==> config.mk <==
export PLATFORM = asap7
export DESIGN_NAME = pipeline_stall_controller
export DESIGN_NICKNAME = d
export VERILOG_FILES = /design/src/rtl/pipeline_stall_controller_pkg.sv /design/src/rtl/pipeline_stall_controller_sat_counter.sv /design/src/rtl/pipeline_stall_controller.sv
export SDC_FILE = /design/constraint.sdc
export NUM_CORES = 1
export LEC_CHECK = 0
export BUFFER_PORTS_ARGS = -buffer_cell BUFx4_ASAP7_75t_R
export CAP_MARGIN = 25
export CORE_ASPECT_RATIO = 1.2
export CORE_MARGIN = 0.5
export CORE_UTILIZATION = 57
export CORNER = WC
export DETAILED_ROUTE_END_ITERATION = 10
export GPL_TIMING_DRIVEN = 1
export PLACE_DENSITY = 0.87
export SYNTH_ARGS = -nofsm -noshare
export SYNTH_HDL_FRONTEND = slang
export SYNTH_SLANG_ARGS = --single-unit
==> constraint.sdc <==
# times in ps, capacitances in fF
create_clock -name clk -period 700 [get_ports clk]
set_input_delay 70 -clock clk [delete_from_list [all_inputs] [get_ports clk]]
set_output_delay 70 -clock clk [all_outputs]
set_load 3 [all_outputs]
==> src/rtl/pipeline_stall_controller_pkg.sv <==
// Shared core package for the pipeline stall controller.
// Holds the memory-wait FSM state type, the per-stage control bundle that
// the pipeline registers consume, the fixed control patterns used in reset
// and error, and a helper that reduces a control bundle to "any flush".
package pipeline_stall_controller_pkg;

  typedef enum logic [1:0] {
    RUN      = 2'd0,
    MEM_WAIT = 2'd1,
    ERROR    = 2'd2
  } stall_state_t;

  // One enable and one flush per pipeline register; the PC has no flush.
  typedef struct packed {
    logic pc_en;
    logic if_id_en;
    logic id_ex_en;
    logic ex_mem_en;
    logic mem_wb_en;
    logic if_id_flush;
    logic id_ex_flush;
    logic ex_mem_flush;
    logic mem_wb_flush;
  } stage_ctrl_t;

  // Free-running pipeline: everything advances, nothing is squashed.
  localparam stage_ctrl_t CTRL_RUN = '{
    pc_en: 1'b1, if_id_en: 1'b1, id_ex_en: 1'b1, ex_mem_en: 1'b1, mem_wb_en: 1'b1,
    if_id_flush: 1'b0, id_ex_flush: 1'b0, ex_mem_flush: 1'b0, mem_wb_flush: 1'b0
  };

  // While reset is held every pipeline register is loaded with a bubble.
  localparam stage_ctrl_t CTRL_RESET = '{
    pc_en: 1'b0, if_id_en: 1'b0, id_ex_en: 1'b0, ex_mem_en: 1'b0, mem_wb_en: 1'b0,
    if_id_flush: 1'b1, id_ex_flush: 1'b1, ex_mem_flush: 1'b1, mem_wb_flush: 1'b1
  };

  // Halted core: all registers frozen in place so the failing state can be inspected.
  localparam stage_ctrl_t CTRL_HALT = '{
    pc_en: 1'b0, if_id_en: 1'b0, id_ex_en: 1'b0, ex_mem_en: 1'b0, mem_wb_en: 1'b0,
    if_id_flush: 1'b0, id_ex_flush: 1'b0, ex_mem_flush: 1'b0, mem_wb_flush: 1'b0
  };

  function automatic logic anyFlush(input stage_ctrl_t c);
    return c.if_id_flush | c.id_ex_flush | c.ex_mem_flush | c.mem_wb_flush;
  endfunction

endpackage

==> src/rtl/pipeline_stall_controller_sat_counter.sv <==
// Saturating up-counter used for the stall/flush performance counters.
// Ports:
//   clk     - clock
//   rst     - synchronous active-high reset, clears the count
//   i_inc   - count one event this cycle
//   o_count - current count; sticks at all-ones instead of wrapping
module sat_counter #(
  parameter int W = 32
) (
  input  logic         clk,
  input  logic         rst,
  input  logic         i_inc,
  output logic [W-1:0] o_count
);

  logic [W-1:0] r_count;

  // Increment only while below all-ones so the value never wraps back to zero.
  always_ff @(posedge clk) begin
    if (rst) begin
      r_count <= '0;
    end else if (i_inc && (r_count != '1)) begin
      r_count <= r_count + W'(1);
    end
  end

  assign o_count = r_count;

endmodule

==> src/rtl/pipeline_stall_controller.sv <==
// Pipeline stall controller: merges load-use hazards, EX branch redirects and
// instruction/data memory wait states into per-stage enable/flush controls.
// A small FSM tracks outstanding dmem waits and halts the core on timeout.
// Ports:
//   clk, rst                       - clock, synchronous active-high reset
//   load_use_stall/load_use_flush  - ID hazard detection requests
//   branch_taken_ex                - taken branch/jump resolved in EX
//   imem_ready                     - fetch data valid this cycle
//   dmem_req_mem, dmem_ready       - dmem access in MEM and its completion
//   pc_en, *_en, *_flush           - stage controls (flush wins over enable)
//   halted, mem_timeout            - ERROR state, sticky dmem timeout flag
//   stall_cycles, flush_count      - saturating performance counters
module pipeline_stall_controller
  import pipeline_stall_controller_pkg::*;
#(
  parameter int CNT_W       = 32,
  parameter int MEM_TIMEOUT = 256,
  parameter int TO_W        = $clog2(MEM_TIMEOUT + 1)
) (
  input  logic             clk,
  input  logic             rst,
  input  logic             load_use_stall,
  input  logic             load_use_flush,
  input  logic             branch_taken_ex,
  input  logic             imem_ready,
  input  logic             dmem_req_mem,
  input  logic             dmem_ready,
  output logic             pc_en,
  output logic             if_id_en,
  output logic             id_ex_en,
  output logic             ex_mem_en,
  output logic             mem_wb_en,
  output logic             if_id_flush,
  output logic             id_ex_flush,
  output logic             ex_mem_flush,
  output logic             mem_wb_flush,
  output logic             halted,
  output logic             mem_timeout,
  output logic [CNT_W-1:0] stall_cycles,
  output logic [CNT_W-1:0] flush_count
);

  localparam logic [TO_W-1:0] WAIT_LAST = TO_W'(MEM_TIMEOUT - 1);

  stall_state_t    r_state;
  stall_state_t    w_stateNext;
  logic [TO_W-1:0] r_waitCnt;
  logic [TO_W-1:0] w_waitCntNext;
  logic            r_memTimeout;
  logic            w_timeoutSet;
  logic            w_dmemWait;
  logic            w_halted;
  stage_ctrl_t     w_ctrl;

  // Once MEM_WAIT is entered the wait persists until dmem_ready, even if the
  // request line is momentarily dropped by the frozen MEM stage.
  assign w_dmemWait = ((r_state == MEM_WAIT) || dmem_req_mem) && !dmem_ready;

  // Stage control decode: reset, then halt, then the hazard priority chain.
  // A dmem wait freezes everything up to EX/MEM, so a concurrent branch stays
  // parked in EX and redirects in the cycle the access finally completes.
  always_comb begin
    w_ctrl   = CTRL_RUN;
    w_halted = 1'b0;
    if (rst) begin
      w_ctrl = CTRL_RESET;
    end else if (r_state == ERROR) begin
      w_ctrl   = CTRL_HALT;
      w_halted = 1'b1;
    end else if (w_dmemWait) begin
      w_ctrl.pc_en        = 1'b0;
      w_ctrl.if_id_en     = 1'b0;
      w_ctrl.id_ex_en     = 1'b0;
      w_ctrl.ex_mem_en    = 1'b0;
      w_ctrl.mem_wb_flush = 1'b1;
    end else if (branch_taken_ex) begin
      w_ctrl.if_id_flush = 1'b1;
      w_ctrl.id_ex_flush = 1'b1;
    end else begin
      if (load_use_stall) begin
        w_ctrl.pc_en       = 1'b0;
        w_ctrl.if_id_en    = 1'b0;
        w_ctrl.id_ex_flush = 1'b1;
      end else if (!imem_ready) begin
        w_ctrl.pc_en       = 1'b0;
        w_ctrl.if_id_flush = 1'b1;
      end
      if (load_use_flush) begin
        w_ctrl.id_ex_flush = 1'b1;
      end
    end
  end

  // Memory-wait FSM next state. wait_cnt counts frozen cycles already spent
  // waiting; reaching MEM_TIMEOUT-1 with dmem still busy means this is the
  // last permitted frozen cycle, so the next state is ERROR.
  always_comb begin
    w_stateNext   = r_state;
    w_waitCntNext = r_waitCnt;
    w_timeoutSet  = 1'b0;
    case (r_state)
      RUN: begin
        if (w_dmemWait) begin
          w_stateNext   = MEM_WAIT;
          w_waitCntNext = TO_W'(1);
        end
      end
      MEM_WAIT: begin
        if (dmem_ready) begin
          w_stateNext   = RUN;
          w_waitCntNext = '0;
        end else if (r_waitCnt == WAIT_LAST) begin
          w_stateNext   = ERROR;
          w_waitCntNext = '0;
          w_timeoutSet  = 1'b1;
        end else begin
          w_waitCntNext = r_waitCnt + TO_W'(1);
        end
      end
      ERROR: begin
        w_stateNext = ERROR;
      end
      default: begin
        w_stateNext   = RUN;
        w_waitCntNext = '0;
      end
    endcase
  end

  // State, wait counter and sticky timeout flag; reset wins even mid-wait.
  always_ff @(posedge clk) begin
    if (rst) begin
      r_state      <= RUN;
      r_waitCnt    <= '0;
      r_memTimeout <= 1'b0;
    end else begin
      r_state   <= w_stateNext;
      r_waitCnt <= w_waitCntNext;
      if (w_timeoutSet) begin
        r_memTimeout <= 1'b1;
      end
    end
  end

  // A halted core holds pc_en low forever; that is not counted as stalling.
  sat_counter #(.W(CNT_W)) u_stallCounter (
    .clk     (clk),
    .rst     (rst),
    .i_inc   (!w_ctrl.pc_en && (r_state != ERROR)),
    .o_count (stall_cycles)
  );

  sat_counter #(.W(CNT_W)) u_flushCounter (
    .clk     (clk),
    .rst     (rst),
    .i_inc   (anyFlush(w_ctrl) && !rst),
    .o_count (flush_count)
  );

  assign pc_en        = w_ctrl.pc_en;
  assign if_id_en     = w_ctrl.if_id_en;
  assign id_ex_en     = w_ctrl.id_ex_en;
  assign ex_mem_en    = w_ctrl.ex_mem_en;
  assign mem_wb_en    = w_ctrl.mem_wb_en;
  assign if_id_flush  = w_ctrl.if_id_flush;
  assign id_ex_flush  = w_ctrl.id_ex_flush;
  assign ex_mem_flush = w_ctrl.ex_mem_flush;
  assign mem_wb_flush = w_ctrl.mem_wb_flush;
  assign halted       = w_halted;
  assign mem_timeout  = r_memTimeout;

endmodule

==> qor.log, run 1 <==
qor: setup_path.ordered_cell_list_for_the_critical_path OR4x1 -> OR4x1 -> OR3x1 -> OAI21x1 -> OR5x1 -> AND3x1
qor: setup_path.worstSetupEndpointType register
qor: power.comb_power_share 10.3%
qor: power.p_sw 47.4 µW
qor: power.power.share.switching 24.6%
qor: timing.grt_setup_unrepaired no
qor: flow_run.max_cap_violations 0
qor: timing.fin_max_slew_vios 0
qor: clock_tree.cts_stage_hold_buffer_count 0
qor: power.power-per-cell-area 2800 nW/µm²
qor: finish.antennaDiodeCount 0
qor: clock_tree.cts-buffers-inserted 9
qor: setup_path.worstPathBufferInverterCount 0
qor: synth.synth.ff_latch_count 76
qor: timing.timing.setup.tns 0 ps
qor: timing.timing.clock.skew 6.68 ps
qor: clock_tree.cts_tree done
qor: finish.layout.cells.most_common_list BUFx4 (91), INVx1 (76), DFFHQNx1 (76)
qor: timing.post-route-period-util 83.8%
qor: timing.max_transition_margin 16.1%
qor: timing.finalHoldViolCount 0
qor: finish.layout-area-overhead-vs-synth 16.2%
qor: power.p_leak 1.01 µW
qor: timing.period_needed 587 ps
qor: synth.yosys-top-cells-area DFFHQNx1 (37%), INVx1 (5.7%), OR3x1 (4.9%), AND3x1 (4.6%), BUFx2 (4.4%)
qor: floorplan.dieArea 125 µm²
qor: synth.async_flop_share 0%
qor: routing.detailedRoute.firstPassIterationCount 4
qor: routing.route.vias.total 4,391
qor: clock_tree.ctsResizeCount 0
qor: floorplan.placementRows 41
qor: grt.groute.usage.overall 10.9%
qor: setup_path.critical_path_peak_fanout 24
qor: routing.detail_route.drc_violations 0
qor: finish.fraction_of_layout_instances_using_a_drive_strength_above_1 34.4%
qor: setup_path.worstPathArrival 658 ps
qor: setup_path.crit_path_frequent_cell OR4x1
qor: placement.place_congestion 0.526
qor: synth.ys.flop_type DFFHQNx1
qor: setup_path.timing.critical_path.slowest_cell_delay 109 ps
qor: setup_path.path_class register to register
qor: setup_path.slowest_stage_cell_crit_path DFFHQNx1
qor: power.power_frac_seq 54.0%
qor: placement.port-buffer-count 82
qor: timing.setup_viol_count_final 0
qor: power.internal-power 145 µW
qor: synth.seq_area_frac_synth 37.4%
qor: grt.grt_max_degree 30
qor: timing.timing_worst_slew_pin_value 268 ps
qor: timing.fmax 1700 MHz
qor: clock_tree.path_clk_slew 37 ps
qor: finish.final_common_cell BUFx4
qor: min_path.worst_hold_path_type primary input to register
qor: finish.final_nets 544
qor: power.power.share.clock 35.7%
qor: clock_tree.cts_max_path_buffers 2
qor: synth.count_of_unique_library_cells_instantiated_by_yosys 35
qor: synth.synth_top_area_share 37.4%
qor: routing.drt-total-wl 1090 µm
qor: status.run_status completed
qor: clock_tree.cts.root.buffer_cell BUFx4
qor: placement.pre_cts_ws 121 ps
qor: setup_path.cp_data_required_time 771 ps
qor: grt.first_pass_grt_wire_length 1840 µm
qor: synth.postSynthCellCount 480
qor: clock_tree.tritoncts_num_sinks 76
qor: clock_tree.setup_bufs_post_cts 0
qor: setup_path.crit_path_start_kind register
qor: floorplan.start_util 57.9%
qor: synth.netlist.top_cell.by_area DFFHQNx1
qor: synth.syn_area_per_cell 0.123 µm²
qor: placement.place.detailed.hpwl 821 µm
qor: floorplan.dieHeight 12.2 µm
qor: grt.grt_pass1_vias 4,306
qor: synth.synth-warning-count 1
qor: floorplan.die_w 10.3 µm
qor: routing.route.antenna.remaining_nets 0
qor: grt.global_route.overflow_total 0
qor: routing.dr.first_iter.drc_count 107
qor: clock_tree.clk_latency 92 ps
qor: synth.mappedNetlistArea 59.2 µm²
qor: routing.routedWlPerCell 1.75 µm
qor: floorplan.ioPinCount 83
qor: power.peakVddDrop 0.00117 V
qor: routing.avgViaCountPerCell 7.05
qor: synth.syn_nets 488
qor: clock_tree.h-tree-depth 3
qor: setup_path.crit_family simple AND/OR/NAND/NOR gates
qor: floorplan.core_area 102 µm²
qor: timing.final.setup.worst_slack 113 ps
## layer usage
layer | routed length [µm] | global-route usage, % | vias to the layer above
M3 | 586 | 24.1 | 267
M5 | 35 | 3.87 | 0
M6 | 0 | 0 | 0
M2 | 385 | 22.3 | 2309
M4 | 84 | 2.54 | 49
M1 | - | - | 1766
M7 | 0 | 0 | -
## worst register-to-register path, stage delays in order, from the launching register on
cell and delay, ps:
DFFHQNx1 109, OR4x1 97, OR4x1 88, OR3x1 65
OAI21x1 72, OR5x1 96, AND3x1 40
## registers in the layout, indices dropped and copies added (netlist names)
register                flops
r_waitCnt                   9
u_stallCounter.o_count     32
u_flushCounter.o_count     32
r_state                     2
mem_timeout                 1
## power groups by stage
stage | combinational, µW | clock (µW) | sequential (µW)
4_1_cts | 19.9 | 69.2 | 104
3_3_place_gp | 19.7 | 0 | 108
5_1_grt | 20.7 | 72.4 | 104
2_1_floorplan | 16.1 | 0 | 108
6_report | 19.8 | 68.9 | 104
3_5_place_dp | 19.8 | 0 | 108
## cell type report
class / instances / area, µm²
flip-flops and latches: 76 / 22.2
inverters: 77 / 3.38
clock inverters: 2 / 0.146
well taps: 82 / 2.39
repair buffers: 88 / 8.81
multi-input cells: 284 / 30.3
fillers: 522 / 33.4
clock buffers: 14 / 1.68
## metrics by stage
step / util [%] / cell area (µm²) / total power [µW] / hold WS [ps] / cells
3_3_place_gp: 65.5 / 67.0 / 128 / 76.2 / 607
2_1_floorplan: - / 59.2 / 124 / 73.6 / 480
3_5_place_dp: 65.5 / 67.0 / 128 / 79.1 / 607
4_1_cts: 67.3 / 68.8 / 193 / 54.5 / 623
5_1_grt: 67.3 / 68.8 / 197 / 54.0 / 623
6_report: 67.3 / 68.8 / 193 / 57.1 / 623
## cell usage after synthesis (8+ instances only)
cell type	number
AND3x1	31
AO21x1	28
AOI211x1	8
AOI21x1	10
BUFx2	36
DFFHQNx1	76
INVx1	77
NAND2x1	9
NOR2x1	20
OA211x2	19
OA21x2	20
OAI21x1	20
OR2x2	13
OR3x1	33
OR4x1	15
OR5x1	10
## cells by family (layout without fill, tap and decap cells)
group / count (synthesis) / after routing / synth area share [%]
AND/OR/NAND/NOR: 163 / 163 / 26.2
flip-flops: 76 / 76 / 37.4
adder cells (fa/ha/maj): 1 / 1 / 0.222
XOR/XNOR: 3 / 3 / 0.812
AO/OA/AOI/OAI: 117 / 117 / 23.8
buffers and inverters: 120 / 181 / 11.5
## worst paths after layout
path,from,to,slack [ps],cells after the start
setup / recovery,u_flushCounter.o_count[0]$_SDFFE_PP0P_,u_flushCounter.o_count[15]$_SDFFE_PP0P_,113,6
hold / removal,rst,u_flushCounter.o_count[11]$_SDFFE_PP0P_,57,3
setup reg to reg,u_flushCounter.o_count[0]$_SDFFE_PP0P_,u_flushCounter.o_count[15]$_SDFFE_PP0P_,113,6
hold reg to reg,mem_timeout$_SDFFE_PP0P_,mem_timeout$_SDFFE_PP0P_,78,1
(Power assumes the default switching activity.)
==> run 2: changes to the inputs <==
CORE_UTILIZATION = 51   (was 57)
PLACE_DENSITY = 0.83   (was 0.87)
clock period = 530 ps   (was 700 ps; I/O delays follow)
==> run 2 against run 1 <==
Effect of this change: die area rose by 11%; first-iteration DRC count up 15%; final cell count rose by 5.9%; utilization is 4.3 points lower; combinational power up 52%; register-to-register slack got worse by 99 ps; critical endpoint is now u_flushCounter.o_count[25]$_SDFFE_PP0P_.
==> qor.log, run 2 (synthesized netlist as in run 1, its figures left out) <==
qor: grt.groute.usage.overall 10.7% [-0.23 points]
qor: status.run_status completed
qor: timing.finalHoldViolCount 0 [unchanged]
qor: finish.layout.cells.most_common_list BUFx4 (91), DFFHQNx1 (76), INVx1 (75)
qor: placement.place.detailed.hpwl 897 µm [+9.3%]
qor: setup_path.worstSetupEndpointType register
qor: clock_tree.clk_latency 91 ps [about the same]
qor: clock_tree.ctsResizeCount 0 [unchanged]
qor: grt.grt_pass1_vias 4,531 [+5.2%]
qor: finish.antennaDiodeCount 0 [unchanged]
qor: timing.fmax 1940 MHz [+14%]
qor: finish.num-fill-cells 609 [+17%]
qor: clock_tree.path_clk_slew 34 ps [-3 ps]
qor: finish.final_nets 578 [+6.3%]
qor: routing.routedWlPerCell 1.79 µm [+2.3%]
qor: clock_tree.cts_stage_hold_buffer_count 0 [unchanged]
qor: setup_path.worstPathArrival 602 ps [-56 ps]
qor: floorplan.die_w 10.8 µm [+5.2%]
qor: finish.design_area 71.5 µm² [+4.0%]
qor: power.power-per-cell-area 3560 nW/µm² [+27%]
qor: grt.grt_max_degree 29 [-3.3%]
qor: flow_run.max_cap_violations 0 [unchanged]
qor: timing.setup_viol_count_final 0 [unchanged]
qor: timing.grt_setup_unrepaired no
qor: floorplan.ioPinCount 83 [unchanged]
qor: timing.max_transition_margin 36.1% [+20 points]
qor: setup_path.critical_path_peak_fanout 28 [+17%]
qor: floorplan.start_util 52.2% [-5.7 points]
qor: grt.global_route.overflow_total 0 [unchanged]
qor: clock_tree.h-tree-depth 3 [unchanged]
qor: routing.dr.first_iter.drc_count 123 [+15%]
qor: clock_tree.cts-buffers-inserted 9 [unchanged]
qor: power.p_leak 1.06 µW [+5.5%]
qor: routing.drt-total-wl 1180 µm [+8.3%]
qor: placement.placement.cell_area 69.8 µm² [+4.2%]
qor: placement.port-buffer-count 82 [unchanged]
qor: routing.avgViaCountPerCell 7.01 [-0.58%]
qor: routing.detail_route.drc_violations 0 [unchanged]
qor: finish.multi_input_comb_area 30.3 µm² [unchanged]
qor: timing.period_needed 516 ps [-70.8 ps]
qor: power.total_power 254 µW [+32%]
qor: timing.timing_worst_slew_pin_value 204 ps [-64.0 ps]
qor: floorplan.dieHeight 12.8 µm [+5.2%]
qor: routing.route.vias.total 4,625 [+5.3%]
qor: routing.route.antenna.remaining_nets 0 [unchanged]
qor: clock_tree.tritoncts_num_sinks 76 [unchanged]
qor: clock_tree.cts_max_path_buffers 2 [unchanged]
qor: finish.fraction_of_layout_instances_using_a_drive_strength_above_1 38.3% [+3.9 points]
qor: timing.fin_max_slew_vios 0 [unchanged]
qor: power.peakVddDrop 0.00223 V [+90%]
qor: clock_tree.cts.root.buffer_cell BUFx4
qor: grt.first_pass_grt_wire_length 1980 µm [+7.7%]
qor: placement.place_congestion 0.554 [+5.4%]
qor: timing.post-route-period-util 97.4% [+14 points]
qor: finish.final_common_cell BUFx4
qor: clock_tree.setup_bufs_post_cts 0 [unchanged]
qor: setup_path.cp_data_required_time 616 ps [-155 ps]
qor: routing.detailedRoute.firstPassIterationCount 2 [-2]
qor: setup_path.path_class register to register
qor: finish.layout-area-overhead-vs-synth 20.8%
qor: clock_tree.cts_tree done
qor: min_path.worst_hold_path_type primary input to register
qor: floorplan.core_area 113 µm² [+11%]
qor: timing.timing.clock.skew 5.47 ps [-1.21 ps]
qor: finish.register_area 22.2 µm² [unchanged]
qor: floorplan.placementRows 43 [+4.9%]
qor: setup_path.crit_path_start_kind register
qor: floorplan.dieArea 139 µm² [+11%]
[run 2: area by class of cell]
cell class	count	area share, %
Clock buffer	15	2.38
Inverter	77	4.75
Multi-Input combinational cell	284	42.3
Sequential cell	76	31.0
Tap cell	86	3.51
Timing Repair Buffer	122	16.1
[run 2: critical path, stage by stage (launching register included)]
cell	delay [ps]
DFFHQNx1	95
OR5x1	83
OR4x1	69
OR3x1	60
OA21x2	85
AND5x1	68
OA211x2	49
[run 2: path summary, 6_finish.rpt]
check	startpoint	depth (start not counted)	slack (ps)	end
max	u_flushCounter.o_count[12]$_SDFFE_PP0P_	6	14	u_flushCounter.o_count[25]$_SDFFE_PP0P_
min	dmem_req_mem	4	41	r_state[0]$_SDFFE_PP0P_
max reg2reg	u_flushCounter.o_count[12]$_SDFFE_PP0P_	6	14	u_flushCounter.o_count[25]$_SDFFE_PP0P_
min reg2reg	r_waitCnt[7]$_SDFFE_PP0P_	1	78	r_waitCnt[7]$_SDFFE_PP0P_
[run 2: through the flow]
step	hold WS (ps)	TNS, ps	std cells	utilization (%)	worst slack [ps]
after floorplan	73.6	-49.2	480	-	-39.7
after global placement	75.6	0	645	61.5	30.7
after detailed placement	79.3	0	645	61.5	22.1
after CTS	38.6	0	660	63.0	15.6
after global routing	40.1	0	660	63.0	4.93
final	41.3	0	660	63.0	13.9
[run 2: power by group]
group | switching, µW | total [µW] | internal (µW) | leakage (µW)
logic | 17.0 | 30.1 | 12.2 | 0.841
registers | 0.997 | 136 | 135 | 0.192
clock network | 43.4 | 87.8 | 44.4 | 0.0290
[run 2: layer usage]
layer,up-vias,track usage [%],wire (µm),part of all wire (%)
M5,0,3.18,31,2.6
M1,1833,-,-,-
M7,-,0,0,0
M2,2464,22.6,438,37
M6,0,0,0,0
M4,51,2.96,95,8.0
M3,277,22.8,616,52
==> run 3: changes to the inputs <==
PLACE_DENSITY = unset   (was 0.83)
PLACE_DENSITY_LB_ADDON = 0.15   (was unset)
==> run 3 against run 2 <==
Effect of this change: clock skew up 1.9 ps; wire length down 2.1%; setup slack better by 0.34 ps; first-iteration DRC count up 7.3%; worst hold slack worse by 17 ps; fmax about the same; utilization up 0.55 points; register-to-register slack about the same; combinational power about the same; sequential share of layout area down 0.27 points; largest power group unchanged.
==> qor.log, run 3 (synthesized netlist as in run 1, its figures left out) <==
qor: status.run_status completed
qor: grt.grt_busiest_layer M3
qor: finish.layout-area-overhead-vs-synth 21.9%
qor: routing.route.antenna.remaining_nets 0 [unchanged]
qor: clock_tree.tritoncts_num_sinks 76 [unchanged]
qor: floorplan.start_util 52.2% [unchanged]
qor: floorplan.dieHeight 12.8 µm [unchanged]
qor: placement.port-buffer-count 82 [unchanged]
qor: grt.groute.usage.overall 10.4% [-0.27 points]
qor: timing.grt_setup_unrepaired no
qor: timing.fin_hold_ws 23.8 ps [-17.4 ps]
qor: grt.global_route.overflow_total 0 [unchanged]
qor: grt.grt_pass1_vias 4,347 [-4.1%]
qor: routing.avgViaCountPerCell 6.97 [-0.54%]
qor: timing.final.setup.worst_slack 14.2 ps [+0.339 ps]
qor: floorplan.die_w 10.8 µm [unchanged]
qor: timing.post-route-period-util 97.3% [about the same]
qor: clock_tree.cts-buffers-inserted 9 [unchanged]
qor: finish.final_common_cell BUFx4
qor: finish.fraction_of_layout_instances_using_a_drive_strength_above_1 39.1% [+0.74 points]
qor: finish.layout.cells.most_common_list BUFx4 (91), DFFHQNx1 (76), INVx1 (75)
qor: grt.grt_max_degree 40 [+38%]
qor: clock_tree.cts_tree done
qor: routing.detailedRoute.firstPassIterationCount 3 [+1]
qor: clock_tree.clk_latency 93 ps [+2 ps]
qor: timing.max_transition_margin 29.0% [-7.2 points]
qor: timing.setup_viol_count_final 0 [unchanged]
qor: setup_path.worstPathArrival 587 ps [-16 ps]
qor: clock_tree.path_clk_slew 35 ps [about the same]
qor: setup_path.path_class register to register
qor: timing.fmax 1940 MHz [about the same]
qor: floorplan.dieArea 139 µm² [unchanged]
qor: power.power-per-cell-area 3570 nW/µm² [+0.54%]
qor: clock_tree.h-tree-depth 3 [unchanged]
qor: power.p_leak 1.08 µW [+1.4%]
qor: routing.drt-total-wl 1160 µm [-2.1%]
qor: clock_tree.cts.root.buffer_cell BUFx4
qor: clock_tree.ctsResizeCount 0 [unchanged]
qor: grt.first_pass_grt_wire_length 1910 µm [-3.6%]
qor: clock_tree.cts_stage_hold_buffer_count 0 [unchanged]
qor: flow_run.max_cap_violations 0 [unchanged]
qor: finish.antennaDiodeCount 0 [unchanged]
qor: finish.final_nets 584 [+1.0%]
qor: placement.pre_cts_ws 18.0 ps [-4.05 ps]
qor: floorplan.placementRows 43 [unchanged]
qor: routing.detail_route.drc_violations 0 [unchanged]
qor: routing.dr.first_iter.drc_count 132 [+7.3%]
qor: routing.routedWlPerCell 1.73 µm [-3.1%]
qor: grt.m4_usage 2.73% [-0.23 points]
qor: placement.place_congestion 0.563 [+1.6%]
qor: floorplan.ioPinCount 83 [unchanged]
qor: clock_tree.cts_max_path_buffers 2 [unchanged]
qor: timing.fin_max_slew_vios 0 [unchanged]
qor: floorplan.core_area 113 µm² [unchanged]
qor: setup_path.cp_data_required_time 601 ps [-15 ps]
qor: timing.period_needed 516 ps [-0.339 ps]
qor: grt.grt_use_m2 22.0% [-0.62 points]
qor: timing.finalHoldViolCount 0 [unchanged]
qor: setup_path.crit_path_start_kind register
qor: min_path.worst_hold_path_type primary input to register
qor: setup_path.worstSetupEndpointType register
qor: placement.place.detailed.hpwl 865 µm [-3.6%]
qor: timing.timing.clock.skew 7.40 ps [+1.92 ps]
qor: power.peakVddDrop 0.00205 V [-8.3%]
qor: grt.global_route.usage.m3 22.1% [-0.77 points]
qor: routing.route.vias.total 4,649 [+0.52%]
qor: finish.num-fill-cells 654 [+7.4%]
qor: timing.timing_worst_slew_pin_value 227 ps [+22.9 ps]
qor: setup_path.critical_path_peak_fanout 13 [-54%]
qor: clock_tree.setup_bufs_post_cts 0 [unchanged]
run 3: per-layer routing:
| layer | up-vias | routed length, µm | share of wire [%] |
|---|---|---|---|
| M5 | 0 | 39 | 3.4 |
| M3 | 258 | 600 | 52 |
| M7 | - | 0 | 0 |
| M2 | 2482 | 436 | 38 |
| M6 | 0 | 0 | 0 |
| M1 | 1846 | - | - |
| M4 | 63 | 80 | 6.9 |
run 3: stage by stage:
step	instance area [µm²]	std cells	setup TNS, ps	util (%)	power [µW]
final	72.2	667	0	63.6	258
after global routing	72.2	667	0	63.6	265
after CTS	72.2	667	0	63.6	258
after detailed placement	70.3	651	0	62.0	172
after global placement	70.3	651	0	62.0	172
after floorplan	59.4	480	-49.2	-	164
run 3: critical path: stages (launching register included):
cell,delay (ps)
DFFHQNx1,100
OR3x1,66
OR5x1,77
OR3x1,57
OAI21x1,46
BUFx3,74
OR3x1,35
AND3x1,35
run 3: worst paths after layout:
check | startpoint | endpoint | slack, ps | depth (start not counted)
setup reg to reg | u_flushCounter.o_count[28]$_SDFFE_PP0P_ | u_flushCounter.o_count[8]$_SDFFE_PP0P_ | 14 | 7
hold reg to reg | r_waitCnt[7]$_SDFFE_PP0P_ | r_waitCnt[7]$_SDFFE_PP0P_ | 77 | 1
hold / removal | rst | u_flushCounter.o_count[22]$_SDFFE_PP0P_ | 24 | 3
setup / recovery | u_flushCounter.o_count[28]$_SDFFE_PP0P_ | u_flushCounter.o_count[8]$_SDFFE_PP0P_ | 14 | 7
run 3: report_power, final:
group	total (µW)	internal, µW	switching (µW)
registers	136	135	1.03
logic	30.3	12.5	17.0
clock network	91.3	45.4	45.8
total	258	193	63.8
run 3: layout make-up:
type                       count  area, µm²  area share (%)
inverter                      77       3.40            4.71
clock buffer                  14       1.68            2.32
clock inverter                 2      0.146           0.202
sequential                    76       22.2            30.7
tap                           86       2.51            3.47
timing repair buffer         128       12.0            16.7
multi-input combinational    284       30.3            41.9
